File: src/rtl/curveball_pkg.sv
// Shared constants, ball sprite size table and stage state encoding for the
// curveball video path (also consumed by the ball sprite renderer).
package curveball_pkg;

  localparam int H_ACTIVE  = 640;
  localparam int V_ACTIVE  = 480;
  localparam int Z_STEP    = 50;
  localparam int NUM_ZONES = 20;

  typedef enum logic [1:0] {
    ST_IDLE       = 2'd0,
    ST_CONVERT    = 2'd1,
    ST_WAIT_FRAME = 2'd2
  } ball_state_e;

  // Sprite edge length in pixels for each depth zone; nearer zones draw larger.
  function automatic logic [6:0] ball_size(input logic [4:0] zone);
    logic [6:0] s;
    case (zone)
      5'd0:    s = 7'd69;
      5'd1:    s = 7'd60;
      5'd2:    s = 7'd53;
      5'd3:    s = 7'd48;
      5'd4:    s = 7'd43;
      5'd5:    s = 7'd39;
      5'd6:    s = 7'd36;
      5'd7:    s = 7'd33;
      5'd8:    s = 7'd31;
      5'd9:    s = 7'd29;
      5'd10:   s = 7'd27;
      5'd11:   s = 7'd26;
      5'd12:   s = 7'd24;
      5'd13:   s = 7'd23;
      5'd14:   s = 7'd22;
      5'd15:   s = 7'd21;
      5'd16:   s = 7'd20;
      5'd17:   s = 7'd19;
      5'd18:   s = 7'd18;
      default: s = 7'd17;
    endcase
    return s;
  endfunction

endpackage

File: src/rtl/ball_frame_latch_if.sv
// Ball-centre update channel from game logic into ball_frame_latch.
interface ball_frame_latch_if;
  // Handshake: a transfer happens on every rising clk edge where in_valid and
  // in_ready are both high; in_x/in_y/in_z are only meaningful while in_valid.
  logic        in_valid;
  logic        in_ready;
  logic [15:0] in_x;
  logic [15:0] in_y;
  logic [15:0] in_z;

  modport master (output in_valid, output in_x, output in_y, output in_z,
                  input  in_ready);
  modport slave  (input  in_valid, input  in_x, input  in_y, input  in_z,
                  output in_ready);
endinterface

File: src/rtl/ball_zone_div.sv
// Iterative depth-to-zone divider: one subtraction of Z_STEP per cycle,
// saturating at the last zone. done_o is high in the cycle the zone is final.
module ball_zone_div
  import curveball_pkg::*;
#(
  parameter int Z_STEP_P    = Z_STEP,
  parameter int NUM_ZONES_P = NUM_ZONES
) (
  input  logic        clk,
  input  logic        rst,
  input  logic        start_i,
  input  logic [15:0] z_i,
  output logic        done_o,
  output logic [4:0]  zone_o
);

  localparam logic [15:0] STEP      = 16'(Z_STEP_P);
  localparam logic [4:0]  LAST_ZONE = 5'(NUM_ZONES_P - 1);

  logic [15:0] rem_q, rem_d;
  logic [4:0]  zone_q, zone_d;
  logic        busy_q, busy_d;
  logic        at_end;

  assign at_end = (rem_q < STEP) || (zone_q == LAST_ZONE);
  assign done_o = busy_q && at_end;
  assign zone_o = zone_q;

  always_comb begin
    rem_d  = rem_q;
    zone_d = zone_q;
    busy_d = busy_q;
    if (start_i) begin
      rem_d  = z_i;
      zone_d = 5'd0;
      busy_d = 1'b1;
    end else if (busy_q) begin
      if (at_end) begin
        busy_d = 1'b0;
      end else begin
        rem_d  = rem_q - STEP;
        zone_d = zone_q + 5'd1;
      end
    end
  end

  always_ff @(posedge clk) begin
    if (rst) begin
      rem_q  <= 16'd0;
      zone_q <= 5'd0;
      busy_q <= 1'b0;
    end else begin
      rem_q  <= rem_d;
      zone_q <= zone_d;
      busy_q <= busy_d;
    end
  end

endmodule

File: src/rtl/ball_frame_latch.sv
// Frame-synchronous ball position stage: converts a ball centre to a sprite
// corner and applies it only on entry to vertical blank. Optional BALL_CLAMP_EN.
module ball_frame_latch
  import curveball_pkg::*;
#(
  parameter int H_ACTIVE_P  = H_ACTIVE,
  parameter int V_ACTIVE_P  = V_ACTIVE,
  parameter int Z_STEP_P    = Z_STEP,
  parameter int NUM_ZONES_P = NUM_ZONES
) (
  input  logic                     clk,
  input  logic                     rst,
  ball_frame_latch_if.slave        in_if,
  input  logic [15:0]              pixel_y,
  output logic [15:0]              x_loc,
  output logic [15:0]              y_loc,
  output logic [15:0]              z_loc,
  output logic [4:0]               zone,
  output logic                     frame_commit,
  output logic [7:0]               overrun_cnt,
  output ball_state_e              dbg_state_o
);

  ball_state_e state_q, state_d;

  logic [15:0] cap_x_q, cap_x_d, cap_y_q, cap_y_d, cap_z_q, cap_z_d;
  logic [15:0] pend_x_q, pend_x_d, pend_y_q, pend_y_d, pend_z_q, pend_z_d;
  logic [4:0]  pend_zone_q, pend_zone_d;
  logic [15:0] x_loc_q, x_loc_d, y_loc_q, y_loc_d, z_loc_q, z_loc_d;
  logic [4:0]  zone_q, zone_d;
  logic        commit_q, commit_d;
  logic [7:0]  ovr_q, ovr_d;
  logic [15:0] pixel_y_q;

  logic        take;
  logic        blank_edge;
  logic        div_done;
  logic [4:0]  div_zone;
  logic [6:0]  size;
  logic [15:0] half;
  logic [15:0] corner_x, corner_y;

  assign in_if.in_ready = (state_q == ST_IDLE) || (state_q == ST_WAIT_FRAME);
  assign take           = in_if.in_valid && in_if.in_ready;
  assign blank_edge     = (pixel_y_q != pixel_y) && (pixel_y == 16'(V_ACTIVE_P));

  ball_zone_div #(
    .Z_STEP_P    (Z_STEP_P),
    .NUM_ZONES_P (NUM_ZONES_P)
  ) u_div (
    .clk     (clk),
    .rst     (rst),
    .start_i (take),
    .z_i     (in_if.in_z),
    .done_o  (div_done),
    .zone_o  (div_zone)
  );

  assign size = ball_size(div_zone);
  assign half = {10'd0, size[6:1]};

`ifdef BALL_CLAMP_EN
  // Keep the whole sprite on-screen; a negative corner pins to 0.
  logic signed [17:0] raw_x, raw_y, hi_x, hi_y;
  always_comb begin
    raw_x    = $signed({2'b00, cap_x_q}) - $signed({2'b00, half});
    raw_y    = $signed({2'b00, cap_y_q}) - $signed({2'b00, half});
    hi_x     = $signed(18'(H_ACTIVE_P - 1)) - $signed({11'd0, size});
    hi_y     = $signed(18'(V_ACTIVE_P - 1)) - $signed({11'd0, size});
    corner_x = raw_x[15:0];
    corner_y = raw_y[15:0];
    if (raw_x[17])        corner_x = 16'd0;
    else if (raw_x > hi_x) corner_x = hi_x[15:0];
    if (raw_y[17])        corner_y = 16'd0;
    else if (raw_y > hi_y) corner_y = hi_y[15:0];
  end
`else
  assign corner_x = cap_x_q - half;
  assign corner_y = cap_y_q - half;
`endif

  always_comb begin
    state_d     = state_q;
    cap_x_d     = cap_x_q;
    cap_y_d     = cap_y_q;
    cap_z_d     = cap_z_q;
    pend_x_d    = pend_x_q;
    pend_y_d    = pend_y_q;
    pend_z_d    = pend_z_q;
    pend_zone_d = pend_zone_q;
    x_loc_d     = x_loc_q;
    y_loc_d     = y_loc_q;
    z_loc_d     = z_loc_q;
    zone_d      = zone_q;
    commit_d    = 1'b0;
    ovr_d       = ovr_q;
    if (take) begin
      cap_x_d = in_if.in_x;
      cap_y_d = in_if.in_y;
      cap_z_d = in_if.in_z;
    end
    case (state_q)
      ST_IDLE: begin
        if (take) state_d = ST_CONVERT;
      end
      ST_CONVERT: begin
        if (div_done) begin
          pend_x_d    = corner_x;
          pend_y_d    = corner_y;
          pend_z_d    = cap_z_q;
          pend_zone_d = div_zone;
          state_d     = ST_WAIT_FRAME;
        end
      end
      ST_WAIT_FRAME: begin
        if (blank_edge) begin
          x_loc_d  = pend_x_q;
          y_loc_d  = pend_y_q;
          z_loc_d  = pend_z_q;
          zone_d   = pend_zone_q;
          commit_d = 1'b1;
          state_d  = take ? ST_CONVERT : ST_IDLE;
        end else if (take) begin
          // A pending value replaced before it could be shown is an overrun.
          if (ovr_q != 8'hFF) ovr_d = ovr_q + 8'd1;
          state_d = ST_CONVERT;
        end
      end
      default: state_d = ST_IDLE;
    endcase
  end

  always_ff @(posedge clk) begin
    if (rst) begin
      state_q     <= ST_IDLE;
      cap_x_q     <= 16'd0;
      cap_y_q     <= 16'd0;
      cap_z_q     <= 16'd0;
      pend_x_q    <= 16'd0;
      pend_y_q    <= 16'd0;
      pend_z_q    <= 16'd0;
      pend_zone_q <= 5'd0;
      x_loc_q     <= 16'd0;
      y_loc_q     <= 16'd0;
      z_loc_q     <= 16'd0;
      zone_q      <= 5'd0;
      commit_q    <= 1'b0;
      ovr_q       <= 8'd0;
      pixel_y_q   <= 16'd0;
    end else begin
      state_q     <= state_d;
      cap_x_q     <= cap_x_d;
      cap_y_q     <= cap_y_d;
      cap_z_q     <= cap_z_d;
      pend_x_q    <= pend_x_d;
      pend_y_q    <= pend_y_d;
      pend_z_q    <= pend_z_d;
      pend_zone_q <= pend_zone_d;
      x_loc_q     <= x_loc_d;
      y_loc_q     <= y_loc_d;
      z_loc_q     <= z_loc_d;
      zone_q      <= zone_d;
      commit_q    <= commit_d;
      ovr_q       <= ovr_d;
      pixel_y_q   <= pixel_y;
    end
  end

  assign x_loc        = x_loc_q;
  assign y_loc        = y_loc_q;
  assign z_loc        = z_loc_q;
  assign zone         = zone_q;
  assign frame_commit = commit_q;
  assign overrun_cnt  = ovr_q;
  assign dbg_state_o  = state_q;

endmodule

File: src/flat_wrapper.sv
// flat-port wrapper written by rule: the top's interface ports become plain ports
module ball_frame_latch_flat import curveball_pkg::*;
#(
  parameter int H_ACTIVE_P  = H_ACTIVE,
  parameter int V_ACTIVE_P  = V_ACTIVE,
  parameter int Z_STEP_P    = Z_STEP,
  parameter int NUM_ZONES_P = NUM_ZONES
)
  (clk, rst, pixel_y, x_loc, y_loc, z_loc, zone, frame_commit, overrun_cnt, dbg_state_o, in_if_in_valid, in_if_in_x, in_if_in_y, in_if_in_z, in_if_in_ready);
  ball_frame_latch_if in_if_i ();
  input  logic clk;
  input  logic rst;
  input  logic [15:0] pixel_y;
  output logic [15:0] x_loc;
  output logic [15:0] y_loc;
  output logic [15:0] z_loc;
  output logic [4:0] zone;
  output logic frame_commit;
  output logic [7:0] overrun_cnt;
  output ball_state_e dbg_state_o;
  input wire logic [$bits(in_if_i.in_valid)-1:0] in_if_in_valid;
  input wire logic [$bits(in_if_i.in_x)-1:0] in_if_in_x;
  input wire logic [$bits(in_if_i.in_y)-1:0] in_if_in_y;
  input wire logic [$bits(in_if_i.in_z)-1:0] in_if_in_z;
  output wire logic [$bits(in_if_i.in_ready)-1:0] in_if_in_ready;
  assign in_if_i.in_valid = in_if_in_valid;
  assign in_if_i.in_x = in_if_in_x;
  assign in_if_i.in_y = in_if_in_y;
  assign in_if_i.in_z = in_if_in_z;
  assign in_if_in_ready = in_if_i.in_ready;
  ball_frame_latch #(.H_ACTIVE_P(H_ACTIVE_P), .V_ACTIVE_P(V_ACTIVE_P), .Z_STEP_P(Z_STEP_P), .NUM_ZONES_P(NUM_ZONES_P)) u_core (.clk(clk), .rst(rst), .in_if(in_if_i), .pixel_y(pixel_y), .x_loc(x_loc), .y_loc(y_loc), .z_loc(z_loc), .zone(zone), .frame_commit(frame_commit), .overrun_cnt(overrun_cnt), .dbg_state_o(dbg_state_o));
endmodule
File: config.mk
export PLATFORM = asap7
export DESIGN_NAME = ball_frame_latch_flat
export DESIGN_NICKNAME = d
export VERILOG_FILES = /design/src/rtl/curveball_pkg.sv /design/src/rtl/ball_frame_latch_if.sv /design/src/rtl/ball_zone_div.sv /design/src/rtl/ball_frame_latch.sv /design/src/flat_wrapper.sv
export SDC_FILE = /design/constraint.sdc
export NUM_CORES = 1
export LEC_CHECK = 0
export BUFFER_PORTS_ARGS = -buffer_cell BUFx2_ASAP7_75t_R
export CORE_MARGIN = 3
export CORE_UTILIZATION = 39
export CORNER = TC
export CTS_BUF_LIST = BUFx4_ASAP7_75t_R
export DETAILED_ROUTE_END_ITERATION = 7
export HOLD_SLACK_MARGIN = 8.0
export SYNTH_ARGS = -nofsm -noshare
export SYNTH_HDL_FRONTEND = slang
export SYNTH_HIERARCHICAL = 1
export SYNTH_MINIMUM_KEEP_SIZE = 0
export SYNTH_SLANG_ARGS = --single-unit
File: constraint.sdc
# times in ps, capacitances in fF
create_clock -name clk -period 780 [get_ports clk]
set_input_delay 117 -clock clk [delete_from_list [all_inputs] [get_ports clk]]
set_output_delay 117 -clock clk [all_outputs]
set_load 2 [all_outputs]
File: asap7_excerpts/config.mk
# Some lines of asap7/config.mk
# A value set with ?= is a default, which the design's own settings replace.
export DONT_USE_CELLS          = *x1p*_ASAP7* *xp*_ASAP7*
export DONT_USE_CELLS          += SDF* ICG*
export IO_PLACER_H             ?= M4
export IO_PLACER_V             ?= M5
export MIN_ROUTING_LAYER       ?= M2
export MIN_CLK_ROUTING_LAYER   ?= M4
export MAX_ROUTING_LAYER       ?= M7
File: asap7_excerpts/tech.lef
# Some lines of asap7/lef/asap7_tech_1x_201209.lef
LAYER M2
  TYPE ROUTING ;
  DIRECTION HORIZONTAL ;
  WIDTH 0.018 ;
  PITCH 0.045 0.036 ;
END M2
LAYER M3
  TYPE ROUTING ;
  DIRECTION VERTICAL ;
  PITCH 0.036 ;
  WIDTH 0.018 ;
END M3
LAYER M4
  TYPE ROUTING ;
  DIRECTION HORIZONTAL ;
  PITCH 0.048 ;
  WIDTH 0.024 ;
END M4
LAYER M5
  TYPE ROUTING ;
  DIRECTION VERTICAL ;
  PITCH 0.048 ;
  WIDTH 0.024 ;
END M5
LAYER M6
  TYPE ROUTING ;
  DIRECTION HORIZONTAL ;
  PITCH 0.064 ;
  WIDTH 0.032 ;
END M6
LAYER M7
  TYPE ROUTING ;
  DIRECTION VERTICAL ;
  PITCH 0.064 ;
  WIDTH 0.032 ;
  TYPE ROUTING ;
  DIRECTION VERTICAL ;
END M7
# Some lines of asap7/lef/asap7sc7p5t_28_R_1x_220121a.lef
SITE asap7sc7p5t
  CLASS CORE ;
  SIZE 0.054 BY 0.270 ;
END asap7sc7p5t
File: asap7_excerpts/setRC.tcl
# Some lines of asap7/setRC.tcl
# kohm/um and fF/um, for estimates until the routed wires are extracted.
set_layer_rc -layer M2 -resistance 4.62311E-02 -capacitance 1.84542E-01
set_layer_rc -layer M3 -resistance 3.63251E-02 -capacitance 1.53955E-01
set_layer_rc -layer M4 -resistance 2.03083E-02 -capacitance 1.89434E-01
set_layer_rc -layer M5 -resistance 1.93005E-02 -capacitance 1.71593E-01
set_layer_rc -layer M6 -resistance 1.18619E-02 -capacitance 1.76146E-01
set_layer_rc -layer M7 -resistance 1.25311E-02 -capacitance 1.47030E-01
set_wire_rc -signal -resistance 3.23151E-02 -capacitance 1.73323E-01
set_wire_rc -clock -resistance 5.13971E-02 -capacitance 1.44549E-01
File: asap7_excerpts/cells.lib
/* Parts of the Liberty data used for synthesis and timing (excerpt, values as in the source).
   Cells: for some kinds of gate, the type with the most instances after synthesis of the first run.
   Some cells of the worst setup path after synthesis of the first run are included. Some of that
   path's arcs have their delay table, with only the index points near the path's slews and loads.
   Of an arc's conditions, only those that set its delay on the path are kept. The other tables are
   samples, cut to their first index points. Units and nominal conditions, the same in each file,
   are given once. Other cells, attributes and tables are omitted. */
/* asap7/lib/NLDM/asap7sc7p5t_INVBUF_RVT_TT_nldm_220122.lib.gz */
library (asap7sc7p5t_INVBUF_RVT_TT_nldm_211120) {
  delay_model : table_lookup;
  capacitive_load_unit (1,ff);
  leakage_power_unit : "1pW";
  time_unit : "1ps";
  voltage_unit : "1V";
  nom_temperature : 25;
  nom_voltage : 0.7;
  operating_conditions (PVT_0P7V_25C) {
    process : 1;
    temperature : 25;
    voltage : 0.7;
  }
  lu_table_template (delay_template_7x7_x1) {
    variable_1 : input_net_transition;
    variable_2 : total_output_net_capacitance;
  }
  cell (BUFx2_ASAP7_75t_R) {
    area : 0.0729;
    leakage_power () {
      value : 136.426;
    }
    pin (Y) {
      direction : output;
      function : "A";
      max_capacitance : 92.16;
    }
    pin (A) {
      direction : input;
      capacitance : 0.534279;
      rise_capacitance : 0.534279;
      fall_capacitance : 0.53423;
    }
  }
  cell (BUFx4f_ASAP7_75t_R) {
    area : 0.11664;
    pin (Y) {
      direction : output;
      function : "A";
      max_capacitance : 184.32;
      timing () {
        related_pin : "A";
        timing_sense : positive_unate;
        timing_type : combinational;
        cell_rise (delay_template_7x7_x1) {
          index_1 ("20, 40");
          index_2 ("2.88, 5.76, 11.52");
          values ( \
            "21.4466, 24.7324, 30.7449", \
            "26.5543, 29.9432, 36.0322" \
          );
        }
      }
    }
    pin (A) {
      direction : input;
      capacitance : 1.00419;
      rise_capacitance : 1.00419;
      fall_capacitance : 1.00375;
    }
  }
  cell (INVx1_ASAP7_75t_R) {
    area : 0.04374;
    leakage_power () {
      value : 51.1588;
    }
    pin (Y) {
      direction : output;
      function : "!A";
      max_capacitance : 46.08;
      timing () {
        related_pin : "A";
        timing_sense : negative_unate;
        timing_type : combinational;
        cell_rise (delay_template_7x7_x1) {
          index_1 ("20, 40, 80");
          index_2 ("1.44, 2.88, 5.76");
          values ( \
            "15.2686, 21.1646, 32.4575", \
            "20.6986, 28.2361, 39.9619", \
            "28.1233, 38.7407, 54.3196" \
          );
        }
      }
    }
    pin (A) {
      direction : input;
      capacitance : 0.619928;
      rise_capacitance : 0.619928;
      fall_capacitance : 0.619647;
    }
  }
}
/* asap7/lib/NLDM/asap7sc7p5t_OA_RVT_TT_nldm_211120.lib.gz */
library (asap7sc7p5t_OA_RVT_TT_nldm_211120) {
  lu_table_template (delay_template_7x7_x1) {
    variable_1 : input_net_transition;
    variable_2 : total_output_net_capacitance;
  }
  cell (OA211x2_ASAP7_75t_R) {
    area : 0.11664;
    leakage_power () {
      value : 158.446;
    }
    pin (Y) {
      direction : output;
      function : "(A1 * B * C) + (A2 * B * C)";
      max_capacitance : 92.16;
    }
    pin (A1) {
      direction : input;
      capacitance : 0.488092;
      rise_capacitance : 0.483123;
      fall_capacitance : 0.488092;
    }
    pin (A2) {
      direction : input;
      capacitance : 0.516908;
      rise_capacitance : 0.516651;
      fall_capacitance : 0.516908;
    }
    pin (B) {
      direction : input;
      capacitance : 0.393812;
      rise_capacitance : 0.393812;
      fall_capacitance : 0.387549;
    }
    pin (C) {
      direction : input;
      capacitance : 0.404454;
      rise_capacitance : 0.404454;
      fall_capacitance : 0.395856;
    }
  }
  cell (OAI21x1_ASAP7_75t_R) {
    area : 0.11664;
    pin (Y) {
      direction : output;
      function : "(!A1 * !A2) + (!B)";
      max_capacitance : 46.08;
      timing () {
        related_pin : "A2";
        timing_sense : negative_unate;
        timing_type : combinational;
        cell_rise (delay_template_7x7_x1) {
          index_1 ("10, 20");
          index_2 ("0.72, 1.44");
          values ( \
            "11.6909, 14.5349", \
            "14.1583, 17.2087" \
          );
        }
      }
    }
    pin (A1) {
      direction : input;
      capacitance : 1.1124;
      rise_capacitance : 1.1124;
      fall_capacitance : 1.09705;
    }
    pin (A2) {
      direction : input;
      capacitance : 0.952497;
      rise_capacitance : 0.952497;
      fall_capacitance : 0.952422;
    }
    pin (B) {
      direction : input;
      capacitance : 1.25069;
      rise_capacitance : 1.24855;
      fall_capacitance : 1.25069;
    }
  }
}
/* asap7/lib/NLDM/asap7sc7p5t_SEQ_RVT_TT_nldm_220123.lib */
library (asap7sc7p5t_SEQ_RVT_TT_nldm_220123) {
  lu_table_template (delay_template_7x7) {
    variable_1 : input_net_transition;
    variable_2 : total_output_net_capacitance;
  }
  power_lut_template (passive_power_template_7x1) {
    variable_1 : input_transition_time;
  }
  cell (DFFHQNx1_ASAP7_75t_R) {
    area : 0.2916;
    leakage_power () {
      value : 229.737;
    }
    pin (QN) {
      direction : output;
      function : "IQN";
      max_capacitance : 46.08;
      timing () {
        related_pin : "CLK";
        timing_sense : non_unate;
        timing_type : rising_edge;
        cell_fall (delay_template_7x7) {
          index_1 ("5, 10, 20");
          index_2 ("2.88, 5.76");
          values ( \
            "58.9449, 71.3712", \
            "60.6831, 73.1098", \
            "63.9543, 76.3841" \
          );
        }
      }
    }
    pin (CLK) {
      direction : input;
      capacitance : 0.474736;
      rise_capacitance : 0.474467;
      fall_capacitance : 0.474736;
      internal_power () {
        when : "(!D * !QN)";
        fall_power (passive_power_template_7x1) {
          index_1 ("5, 10, 20");
          values ( \
            "0.573837, 0.570405, 0.564506" \
          );
        }
      }
    }
    pin (D) {
      direction : input;
      capacitance : 0.558822;
      rise_capacitance : 0.558822;
      fall_capacitance : 0.555706;
    }
    ff (IQN,IQNN) {
      clocked_on : "CLK";
      next_state : "!D";
    }
  }
}
/* asap7/lib/NLDM/asap7sc7p5t_SIMPLE_RVT_TT_nldm_211120.lib.gz */
library (asap7sc7p5t_SIMPLE_RVT_TT_nldm_211120) {
  lu_table_template (delay_template_7x7_x1) {
    variable_1 : input_net_transition;
    variable_2 : total_output_net_capacitance;
  }
  cell (MAJx2_ASAP7_75t_R) {
    area : 0.13122;
    pin (Y) {
      direction : output;
      function : "(A * B) + (A * C) + (B * C)";
      max_capacitance : 92.16;
      timing () {
        related_pin : "C";
        timing_sense : positive_unate;
        timing_type : combinational;
        when : "(!A * B)";
        cell_fall (delay_template_7x7_x1) {
          index_1 ("10, 20, 40");
          index_2 ("1.44, 2.88, 5.76");
          values ( \
            "28.7274, 32.2831, 38.1369", \
            "31.6061, 35.1627, 41.0159", \
            "36.8218, 40.3671, 46.2383" \
          );
        }
      }
    }
    pin (A) {
      direction : input;
      capacitance : 0.597618;
      rise_capacitance : 0.597254;
      fall_capacitance : 0.597618;
    }
    pin (B) {
      direction : input;
      capacitance : 1.12771;
      rise_capacitance : 1.11877;
      fall_capacitance : 1.12771;
    }
    pin (C) {
      direction : input;
      capacitance : 0.95901;
      rise_capacitance : 0.95901;
      fall_capacitance : 0.958178;
    }
  }
  cell (NAND2x1_ASAP7_75t_R) {
    area : 0.08748;
    leakage_power () {
      value : 91.2355;
    }
    pin (Y) {
      direction : output;
      function : "(!A) + (!B)";
      max_capacitance : 46.08;
    }
    pin (A) {
      direction : input;
      capacitance : 0.990183;
      rise_capacitance : 0.990183;
      fall_capacitance : 0.953971;
    }
    pin (B) {
      direction : input;
      capacitance : 0.990331;
      rise_capacitance : 0.988843;
      fall_capacitance : 0.990331;
    }
  }
}
# The excerpt's cells in the synthesized netlist of the first run
[synth_cells_by_type]
columns = ["lib_cell", "count", "total_area_um2"]
rows = [
  ["DFFHQNx1", 202, 58.903],
  ["OA211x2", 151, 17.613],
  ["NAND2x1", 144, 12.597],
  ["INVx1", 123, 5.380],
  ["BUFx2", 63, 4.593],
  ["OAI21x1", 14, 1.633],
  ["MAJx2", 6, 0.787],
  ["BUFx4f", 1, 0.117],
  ["types not in the excerpt (40)", 370, 40.955],
  ["total", 1074, 142.578],
]

# Worst setup path after synthesis of the first run, arc by arc
# Ideal clock, no wire load.
[synth_path_start]
path_type = "register -> register"
launch_clock_arrival_ps = 0.0
[synth_arcs]
columns = ["lib_cell", "pins", "edge_in_out", "input_slew_ps", "load_cap_fF", "cell_delay_ps", "out_arrival_ps"]
rows = [
  ["DFFHQNx1", "CLK to QN", "rise to fall", 0.0, 4.41, 63.8, 63.8],
  ["INVx1", "A to Y", "fall to rise", 44.6, 2.02, 24.7, 88.6],
  ["BUFx4f", "A to Y", "rise to rise", 28.9, 6.15, 27.4, 116.0],
  ["INVx1", "A to Y", "rise to fall", 17.9, 1.63, 13.4, 129.4],
  ["OA211x2", "A2 to Y", "fall to fall", 15.1, 0.55, 31.9, 161.3],
  ["OA21x2", "A1 to Y", "fall to fall", 12.5, 3.11, 29.7, 191.0],
  ["OA21x2", "A1 to Y", "fall to fall", 16.9, 2.45, 29.3, 220.3],
  ["FAx1", "CI to CON", "fall to rise", 14.8, 1.56, 28.3, 248.6],
  ["INVx1", "A to Y", "rise to fall", 51.1, 1.09, 17.0, 265.6],
  ["AO222x2", "A2 to Y", "fall to fall", 18.9, 0.39, 43.6, 309.2],
  ["OA211x2", "B to Y", "fall to fall", 12.0, 0.96, 36.1, 345.3],
  ["MAJx2", "C to Y", "fall to fall", 13.9, 1.93, 31.1, 376.4],
  ["MAJx2", "C to Y", "fall to fall", 14.5, 0.58, 27.9, 404.3],
  ["OA21x2", "A2 to Y", "fall to fall", 10.2, 2.01, 26.5, 430.9],
  ["AND5x1", "E to Y", "fall to fall", 13.3, 0.96, 26.8, 457.7],
  ["XOR2x2", "B to Y", "fall to fall", 10.9, 0.95, 26.7, 484.4],
  ["OAI21x1", "A2 to Y", "fall to rise", 10.5, 0.56, 11.2, 495.5],
]
[synth_capture]
arrival_ps = 495.5
required_time_ps = 759.3
path_slack_ps = 263.7

==> summary.md, run 1 <==
| Metric | Value |
|---|---|
| Status | `complete, no violations` |
| DR pass1 iterations | `4` |
| Post-synthesis compound-gate area fraction | `20.7%` |
| Post-synth top flop | `DFFHQNx1` |
| Die Ht | `25.1 um` |
| Pwr dens | `4380 mW/mm^2` |
| Asr flop ratio synth | `0%` |
| Post-layout min period | `552 ps` |
| Fin Clk Skew | `6.38 ps` |
| Initial DRC Count | `230` |
| Kind of critical path | `flop to flop` |
| Mean area per synthesized cell | `0.133 um^2` |
| Worst-Margin Slew | `255 ps` |
| N_diodes | `0` |
| Adder-Cell Fraction of Synth Area | `0.839%` |
| Largest family of logic cells by synthesized area | `simple AND/OR/NAND/NOR gates` |
| Bufs on Longest Clock Path | `3` |
| GPL Wtd Cong | `0.557` |
| Share of layout cells above drive strength 1 | `42.4%` |
| Vias in the first global route | `about 8400` |
| Post-synthesis xor/xnor area fraction | `5.43%` |
| Fin nets | `1243` |
| Final HPWL DP | `2350 um` |
| Starting density of the core | `40.1%` |
| Detail Route M3 WL | `roughly 1200 um` |
| RSZ-0062 raised after global routing | `no` |
| Final Hold Vio Count | `0` |
| H-tree levels | `2` |
| Gate count of the mapped netlist | `1074` |
| Worst Hold Class | `input port to flop` |
| Delay of the slowest critical-path stage | `roughly 71 ps` |
| Number of synthesized register bits | `just over 200` |
| Max Fclk | `1.81 GHz` |
| Root buffer cell | `BUFx4` |
| LEAKAGE | `145 nW` |
| Critical Path Start | `u_core/u_div/zone_o[3]` |
| Via count | `9739` |
| Total Power | `~0.7 mW` |
| Routed WL per cell | `around 2.4 um` |
| Grt total ovfl | `0` |
| CP Cell Sequence | `INVx1 -> INVx1 -> OA211x2 -> OA21x2 -> OA21x2 -> FAx1 -> INVx1 -> AO222x2 -> OA211x2 -> MAJx2 -> MAJx2 -> OA21x2 -> AND5x1 -> XOR2x2 -> OAI21x1` |
| Worst Setup Start Kind | `flop` |
| Hold buffers post-CTS | `0` |
| Worst vdd ir | `0.00102 V` |
| Crit. End Element | `flop` |
| Min-delay src | `pixel_y[11]` |
| CTS tree | `built` |
| Max capacitance violation total | `0` |
| Mapped Nets | `1143` |
| Yosys Warn Count | `34` |
| Max_slew headroom | `20.3%` |
| Die Wd | `25.1 um` |
| Detailed Route WL | `3190 um` |
| WP data arrival | `625 ps` |
| CP max-delay cell | `DFFHQNx1` |
| Post-DR vias/cell | `7.32` |
| Worst-Skew Late Latency | `just over 90 ps` |
| Die area | `between 600 and 700 um^2` |
| Crit path required time | `853 ps` |
| Fin crit share | `70.7%` |
| Resized cells post-CTS | `0` |
| CP Max Fanout | `11` |
| Register area share after synthesis | `41.3%` |
| Setup bufs post-CTS | `0` |
| Synth-to-layout area growth | `9.66%` |
| CTS Sinks | `between 200 and 250` |
| First-pass GRT wire length | `approximately 4800 um` |
| Final setup viols | `0` |
| Simple-Gate Fraction of Synth Area | `23.4%` |
| Fill count | `roughly 1800` |
| Mapped Area | `143 um^2` |
| Num ports | `132` |
| Setup TNS | `0 ps` |
| Largest net degree at the start of global routing | `101` |
| Core Area | `355 um^2` |
| Max-slew violations | `0` |
| Synth cell types | `48` |
| TritonCTS buffer count | `37` |
| M2 WL | `1420 um` |
| Routed M4 length | `between 300 and 400 um` |
| Highest Signal Layer | `M5` |
| Post-route ant nets | `0` |
| Reg clk slew, reported paths | `18 ps` |
| Rows | `roughly 70` |
| Port bufs | `roughly 130` |
| DRC viols | `0` |
| Total track usage | `5.84%` |
| Reg-to-Reg Start | `u_core/u_div/zone_o[3]` |
==> cell usage after synthesis, types with 2 or more instances <==
cell / instances / area (um^2)
DFFHQNx1: 202 / 58.9
OA211x2: 151 / 17.6
NAND2x1: 144 / 12.6
INVx1: 123 / 5.38
BUFx2: 63 / 4.59
OR3x1: 47 / 4.11
AND3x1: 36 / 3.15
AND2x2: 35 / 3.06
XOR2x2: 28 / 4.49
OR2x2: 25 / 2.19
OA21x2: 24 / 2.45
AO21x1: 22 / 1.92
AOI21x1: 19 / 2.22
AND4x1: 18 / 1.84
XNOR2x2: 17 / 2.73
NOR2x1: 16 / 1.40
OAI21x1: 14 / 1.63
OR4x1: 11 / 1.12
AND5x1: 9 / 1.05
AO221x1: 7 / 1.02
BUFx6f: 7 / 1.02
BUFx3: 6 / 0.525
MAJx2: 6 / 0.787
OR5x1: 5 / 0.583
NAND3x1: 3 / 0.481
OA31x2: 3 / 0.656
OR5x2: 3 / 0.394
XNOR2x1: 3 / 0.525
AND3x2: 2 / 0.204
AND4x2: 2 / 0.233
AND5x2: 2 / 0.583
AO32x1: 2 / 0.233
AOI221x1: 2 / 0.408
FAx1: 2 / 0.408
INVx2: 2 / 0.117
==> where the power goes <==
| part | switching [mW] | total (mW) | leakage [nW] | internal [mW] |
|---|---|---|---|---|
| combinational | 0.0547 | 0.114 | 93.5 | 0.0591 |
| sequential | 0.0151 | 0.338 | 44.8 | 0.323 |
| clock | 0.108 | 0.232 | 6.68 | 0.124 |
==> cells by family after synthesis <==
family,Yosys count
AND/OR/NAND/NOR,361
AO/OA/AOI/OAI,253
buffers and inverters,202
flip-flops,202
XOR/XNOR,48
adder cells (fa/ha/maj),8
==> registers in the layout, summed over array words and instances, names as in the netlist, 15 cells and up <==
signal              cells
u_core/z_loc           16
u_core/cap_z_q         16
u_core/cap_y_q         16
u_core/y_loc           16
u_core/pixel_y_q       16
u_core/x_loc           16
u_core/u_div/rem_q     15
u_core/pend_z_q        16
u_core/pend_y_q        16
u_core/pend_x_q        16
u_core/cap_x_q         16
==> metal layers <==
metal  vias to the layer above  global-route usage, %
M7                           -                      0
M6                           0                      0
M5                           0                   2.56
M4                         129                   2.57
M3                         491                   9.31
M2                        5235                   14.4
M1                        3884                      -
==> area by class of cell <==
| cell class | count | area (um^2) | share of cell area (%) |
|---|---|---|---|
| Clock buffer | 54 | 5.51 | 3.52 |
| Clock inverter | 4 | 0.248 | 0.159 |
| Inverter | 125 | 5.53 | 3.53 |
| Multi-Input combinational cell | 670 | 71.9 | 46.0 |
| Sequential cell | 202 | 58.9 | 37.7 |
| Tap cell | 138 | 4.02 | 2.57 |
| Timing Repair Buffer | 138 | 10.2 | 6.54 |
==> path summary, 6_finish.rpt <==
kind	to	slack, ps	cells after the start
max reg2reg	u_core/pend_y_q[15]	228	15
min	u_core/pixel_y_q[11]	50	2
max	u_core/pend_y_q[15]	228	15
min reg2reg	u_core/overrun_cnt[7]	58	1
==> worst max-delay path, delay by kind of cell (launching register included) <==
kind / cells / cell delay (ps)
and+or+nand+nor: 1 / 27
buffers and inverters: 3 / 98
xor gates and xnor gates: 1 / 27
AOI/OAI and AO/OA: 7 / 218
adders and majority gates: 3 / 89
DFF: 1 / 71
==> cell usage in the layout (no fill, tap or decap), types with 14 or more instances in the layout <==
master / n
OA21x2: 24
AND3x1: 36
OR2x2: 25
AND4x1: 18
BUFx4: 54
AND2x2: 35
INVx1: 122
DFFHQNx1: 202
NAND2x1: 144
XNOR2x2: 17
XOR2x2: 28
NOR2x1: 16
AOI21x1: 19
BUFx2: 131
AO21x1: 22
OAI21x1: 14
OA211x2: 151
OR3x1: 47
==> per-stage QoR <==
stage / cell area (um^2) / std cells / util (%) / setup WS (ps) / hold WS [ps]
2_1_floorplan: 143 / 1074 / - / 264 / 54.3
3_3_place_gp: 151 / 1273 / 42.4 / 240 / 58.3
3_5_place_dp: 151 / 1273 / 42.4 / 234 / 58.3
4_1_cts: 156 / 1331 / 44.0 / 229 / 44.3
5_1_grt: 156 / 1331 / 44.0 / 209 / 41.6
6_report: 156 / 1331 / 44.0 / 228 / 49.8
Note: power is estimated with default switching activity, not from simulation.
==> run 2: changes to the inputs <==
==> constraint.sdc (replaced) <==
# times in ps, capacitances in fF
create_clock -name clk -period 450 [get_ports clk]
set_input_delay 67.5 -clock clk [delete_from_list [all_inputs] [get_ports clk]]
set_output_delay 67.5 -clock clk [all_outputs]
set_load 2 [all_outputs]
==> run 2 against run 1 <==
Compared with the run above: the flow now finishes with violations (setup timing); via count rose by 4.1%; combinational power grew 91%; critical path type unchanged; worst setup slack got worse by 250 ps; sequential power grew 73%; global-route usage increased by 0.25 points; largest power group unchanged; critical path depth is the same; flip-flop and latch count is the same; maximum frequency rose by 17%.
==> summary.md, run 2 (synthesized netlist as in run 1, its figures left out) <==
| Metric | Value |
|---|---|
| Final setup viols | `5` |
| Kind of critical path | `flop to flop` |
| Fill count | `1802` |
| Total track usage | `6.09%` |
| Die Ht | `25.1 um` |
| Dpl cells | `1316` |
| Detailed Route WL | `3280 um` |
| Share of layout cells above drive strength 1 | `47.9%` |
| TritonCTS buffer count | `38` |
| RSZ-0062 raised after global routing | `yes` |
| Post-layout min period | `471 ps` |
| Pwr dens | `7350 mW/mm^2` |
| Worst vdd ir | `0.00156 V` |
| R2R depth | `15` |
| Reg-to-Reg Start | `u_core/u_div/zone_o[0]` |
| Fin Clk Skew | `6.77 ps` |
| H-tree levels | `2` |
| Post-route setup slack | `-21.2 ps` |
| R2R Setup Slk | `-21 ps` |
| Max-slew violations | `0` |
| Failing checks | `setup timing` |
| DRC viols | `0` |
| Hold WS | `~16 ps` |
| Synth-to-layout area growth | `16.3%` |
| Rows | `69` |
| Max Fclk | `2.12 GHz` |
| Status | `finished, violations left` |
| Fin crit share | `105%` |
| Critical Path Start | `u_core/u_div/zone_o[0]` |
| Final Hold Vio Count | `0` |
| Crit. End Element | `flop` |
| Post-DR vias/cell | `7.03` |
| RR Endpoint | `u_core/pend_y_q[15]` |
| N_diodes | `0` |
| Post-route ant nets | `0` |
| Commonest non-fill, non-tap cell in the layout | `DFFHQNx1` |
| Worst Setup Start Kind | `flop` |
| CTS Sinks | `202` |
| Crit path required time | `528 ps` |
| Fin nets | `1350` |
| Num ports | `132` |
| CP endpoint | `u_core/pend_y_q[15]` |
| Initial DRC Count | `approximately 290` |
| Core Area | `355 um^2` |
| Worst Hold Class | `input port to flop` |
| GPL Wtd Cong | `0.549` |
| Die area | `631 um^2` |
| Final Non-Filler Cells | `1442` |
| Port bufs | `131` |
| Bufs on Longest Clock Path | `3` |
| Starting density of the core | `40.1%` |
| Final HPWL DP | `between 2000 and 2500 um` |
| Die Wd | `around 25 um` |
| CTS tree | `built` |
| Place WS | `-32.1 ps` |
| Commonest cells after routing, fill and taps aside | `DFFHQNx1 (202), BUFx2 (189), OA211x2 (151)` |
| Via count | `approximately 10000` |
| Worst-Skew Late Latency | `94 ps` |
| Reg clk slew, reported paths | `19 ps` |
| Largest net degree at the start of global routing | `90` |
| Layout Utilization | `46.7%` |
| First-pass GRT wire length | `5040 um` |
| Worst-Margin Slew | `between 150 and 200 ps` |
| Max_slew headroom | `52.5%` |
| Vias in the first global route | `9077` |
| Root buffer cell | `BUFx4` |
| Routed WL per cell | `2.27 um` |
| CP Max Fanout | `5` |
| Grt total ovfl | `0` |
| DR pass1 iterations | `4` |
| WP data arrival | `549 ps` |
| LEAKAGE | `160 nW` |
| Max capacitance violation total | `0` |
## run 2: cell count changes in the layout (fill, tap and decap cells not counted), sizes merged
| cell | previous run | this run |
|---|---|---|
| INV | 129 | 133 |
| BUF | 192 | 299 |
## run 2: worst min-delay path by stage
stage / startpoint / endpoint / depth (start not counted)
global placement: u_core/overrun_cnt[7] / u_core/overrun_cnt[7] / 1
finish: pixel_y[8] / u_core/pixel_y_q[8] / 3
floorplan: u_core/overrun_cnt[7] / u_core/overrun_cnt[7] / 1
global route: pixel_y[1] / u_core/pixel_y_q[1] / 3
CTS: in_if_in_y[15] / u_core/cap_y_q[15] / 2
detailed placement: u_core/overrun_cnt[7] / u_core/overrun_cnt[7] / 1
## run 2: through the flow
| stage | area, um^2 | total power, mW | TNS [ps] |
|---|---|---|---|
| after detailed placement | 155 | 0.810 | -124 |
| after floorplan | 143 | 0.778 | -161 |
| final | 166 | 1.22 | -83.4 |
| after global placement | 155 | 0.809 | -99.6 |
| after CTS | 165 | 1.22 | -74.2 |
| after global routing | 166 | 1.26 | -155 |
## run 2: repair_timing
action / in CTS / in global routing
pin swaps: 8 / 3
endpoints found under the hold margin: 56 / 2
resized for setup: 3 / 2
setup endpoints to repair: 5 / 5
hold buffers: 56 / 2
setup buffers: 3 / 2
## run 2: final cells by class
class                           count  area [um^2]  share of cell area (%)
Clock buffer                       55         5.61                    3.39
Clock inverter                      8        0.481                   0.290
Inverter                          125         5.64                    3.40
Multi-Input combinational cell    670         71.9                    43.4
Sequential cell                   202         58.9                    35.5
Tap cell                          138         4.02                    2.43
Timing Repair Buffer              244         19.2                    11.6
## run 2: per-layer routing
| metal | track usage [%] | wire length [um] | part of all wire, % |
|---|---|---|---|
| M2 | 15.1 | 1460 | 45 |
| M4 | 2.30 | 282 | 8.6 |
| M3 | 10.3 | 1360 | 41 |
| M7 | 0 | 0 | 0 |
| M6 | 0 | 0 | 0 |
| M5 | 2.22 | 175 | 5.3 |
## run 2: worst max-delay path, cell delays in order (launching register included)
cell      delay, ps
DFFHQNx1         58
INVx2            20
XOR2x2           30
AND3x1           17
OA21x2           25
OA21x2           28
FAx1             27
INVx1            19
AO222x2          44
OA211x2          37
MAJx2            31
MAJx2            28
OA21x2           26
AND5x1           24
XOR2x2           27
OAI21x1          11
## run 2: power breakdown
| part | total, mW | leakage [nW] | switching, mW | internal (mW) |
|---|---|---|---|---|
| clock network | 0.416 | 7.00 | 0.196 | 0.220 |
| registers | 0.585 | 44.8 | 0.0252 | 0.560 |
| logic | 0.218 | 108 | 0.100 | 0.117 |
| total | 1.22 | 160 | 0.321 | 0.898 |
==> run 3: changes to the inputs <==
--- a/config.mk
+++ b/config.mk
@@ -6,12 +6,15 @@
 export NUM_CORES = 1
 export LEC_CHECK = 0
 export BUFFER_PORTS_ARGS = -buffer_cell BUFx2_ASAP7_75t_R
+export CELL_PAD_IN_SITES_DETAIL_PLACEMENT = 1
+export CELL_PAD_IN_SITES_GLOBAL_PLACEMENT = 2
 export CORE_MARGIN = 3
-export CORE_UTILIZATION = 39
+export CORE_UTILIZATION = 36
 export CORNER = TC
 export CTS_BUF_LIST = BUFx4_ASAP7_75t_R
 export DETAILED_ROUTE_END_ITERATION = 7
 export HOLD_SLACK_MARGIN = 8.0
+export PLACE_DENSITY_LB_ADDON = 0.1
 export SYNTH_ARGS = -nofsm -noshare
 export SYNTH_HDL_FRONTEND = slang
 export SYNTH_HIERARCHICAL = 1
==> run 3 against run 2 <==
Compared with the run above: largest cell class unchanged; utilization down 3.2 points; sequential power about the same; clock-buffer cell count up 5; the run still ends with setup timing unresolved; highest routed layer unchanged; die area up 6.3%.
==> summary.md, run 3 (synthesized netlist as in run 1, its figures left out) <==
| Metric | Value |
|---|---|
| Status | `finished, violations left` |
| Failing checks | `setup timing` |
| Footprint of the multi-input gates | `71.9 um^2` |
| GPL Wtd Cong | `0.539` |
| Max Fclk | `2.13 GHz` |
| Crit. End Element | `flop` |
| First-pass GRT wire length | `5340 um` |
| CTS Sinks | `202` |
| Core Area | `386 um^2` |
| FF+latch area | `roughly 60 um^2` |
| TritonCTS buffer count | `39` |
| Die area | `671 um^2` |
| Worst Setup Start Kind | `flop` |
| Delay of the slowest critical-path stage | `58 ps` |
| Routed M4 length | `315 um` |
| Most used cell, CP | `OA21x2` |
| DR pass1 iterations | `4` |
| Crit path required time | `roughly 530 ps` |
| Die Wd | `roughly 26 um` |
| Bufs on Longest Clock Path | `3` |
| Vias in the first global route | `9358` |
| Final HPWL DP | `2590 um` |
| Gr busiest metal | `M2` |
| Final setup viols | `5` |
| Kind of critical path | `flop to flop` |
| Port bufs | `131` |
| Detailed Route WL | `3590 um` |
| CP Max Fanout | `6` |
| WP data arrival | `around 550 ps` |
| Worst Path Buf+Inv | `3` |
| Max capacitance violation total | `0` |
| CTS tree | `built` |
| Starting density of the core | `36.9%` |
| H-tree levels | `2` |
| M4 GRT Util | `2.56%` |
| Post-route ant nets | `0` |
| Via count | `a little over 10000` |
| Worst vdd ir | `0.00158 V` |
| Setup TNS | `-75.2 ps` |
| Detail Route M3 WL | `1480 um` |
| Die Ht | `25.9 um` |
| Pwr dens | `about 7500 mW/mm^2` |
| Worst Hold Class | `input port to flop` |
| Fin Clk Skew | `6.91 ps` |
| CP max-delay cell | `DFFHQNx1` |
| Commonest non-fill, non-tap cell in the layout | `BUFx2` |
| Routed WL per cell | `2.44 um` |
| Grt total ovfl | `0` |
| Max-slew violations | `0` |
| Largest net degree at the start of global routing | `about 110` |
| Synth-to-layout area growth | `17.7%` |
| Rows | `72` |
| Layout Utilization | `43.4%` |
| Place WS | `-32.4 ps` |
| CP Cell Sequence | `INVx2 -> BUFx6f -> OA211x2 -> OA21x2 -> OA21x2 -> FAx1 -> INVx1 -> AO222x2 -> OA211x2 -> MAJx2 -> MAJx2 -> OA21x2 -> AND5x1 -> XOR2x2 -> OAI21x1` |
| Post-DR vias/cell | `7.01` |
| Worst-Skew Late Latency | `96 ps` |
| Share of layout cells above drive strength 1 | `48.6%` |
| Total track usage | `6.22%` |
| Fin crit share | `104%` |
| RSZ-0062 raised after global routing | `yes` |
| Commonest cells after routing, fill and taps aside | `BUFx2 (204), DFFHQNx1 (202), OA211x2 (151)` |
| Post-route setup slack | `-19.1 ps` |
| Worst-Margin Slew | `between 200 and 300 ps` |
| Max_slew headroom | `10.1%` |
| DRC viols | `0` |
| M2 Use GR | `15.5%` |
| Final Hold Vio Count | `0` |
| Fin nets | `1367` |
| M2 WL | `1630 um` |
| N_diodes | `0` |
| Fill count | `2476` |
| Num ports | `about 130` |
| Post-layout min period | `469 ps` |
| Reg clk slew, reported paths | `17 ps` |
| Root buffer cell | `BUFx4` |
| LEAKAGE | `162 nW` |
| Initial DRC Count | `247` |
| M3 Use GR | `10.5%` |
| Crit path max-delay family | `compound AO/OA/AOI/OAI gates` |
==> run 3: changes by cell type in the layout (fill, tap and decap cells not counted) <==
cell	delta
BUFx2	+15
BUFx24	+1
BUFx3	+4
BUFx4	+5
BUFx6f	-4
INVx1	+1
INVx2	-1
INVx3	+1
==> run 3: what timing repair did <==
action,in CTS,in global routing
setup buffers,6,2
hold buffers,71,2
pin swaps,10,0
endpoints found under the hold margin,57,2
resized for setup,2,0
endpoints found under the setup margin,5,5
==> run 3: final cells by class <==
cell class                      count  area share [%]
Multi-Input combinational cell    670            42.9
Timing Repair Buffer              260            12.2
Clock inverter                      9           0.330
Inverter                          125            3.35
Sequential cell                   202            35.1
Clock buffer                       60            3.65
Tap cell                          144            2.50
==> run 3: per-layer routing <==
layer,share of wire [%],vias to the layer above
M6,0,0
M7,0,-
M1,-,4142
M3,41,396
M2,45,5645
M4,8.8,127
M5,4.7,0
==> run 3: worst paths after layout <==
kind                               start               endpoint  slack, ps  depth (start not counted)
setup / recovery  u_core/u_div/zone_o[1]    u_core/pend_y_q[15]        -19                         15
hold / removal                       rst  u_core/overrun_cnt[7]         17                          2
setup reg to reg  u_core/u_div/zone_o[1]    u_core/pend_y_q[15]        -19                         15
hold reg to reg    u_core/overrun_cnt[7]  u_core/overrun_cnt[7]         58                          1
==> run 3: metrics by stage <==
stage               hold slack [ps]  std cells  power (mW)  cell area, um^2
floorplan                      54.3       1074       0.778              143
global placement               57.3       1320       0.811              155
detailed placement             57.8       1320       0.812              155
CTS                            8.49       1466        1.26              167
global route                   9.47       1470        1.30              168
finish                         17.0       1470        1.25              168
==> run 3: power by group <==
part / switching, mW / leakage (nW) / internal (mW)
sequential: 0.0252 / 44.8 / 0.560
clock: 0.205 / 7.67 / 0.241
combinational: 0.102 / 110 / 0.119
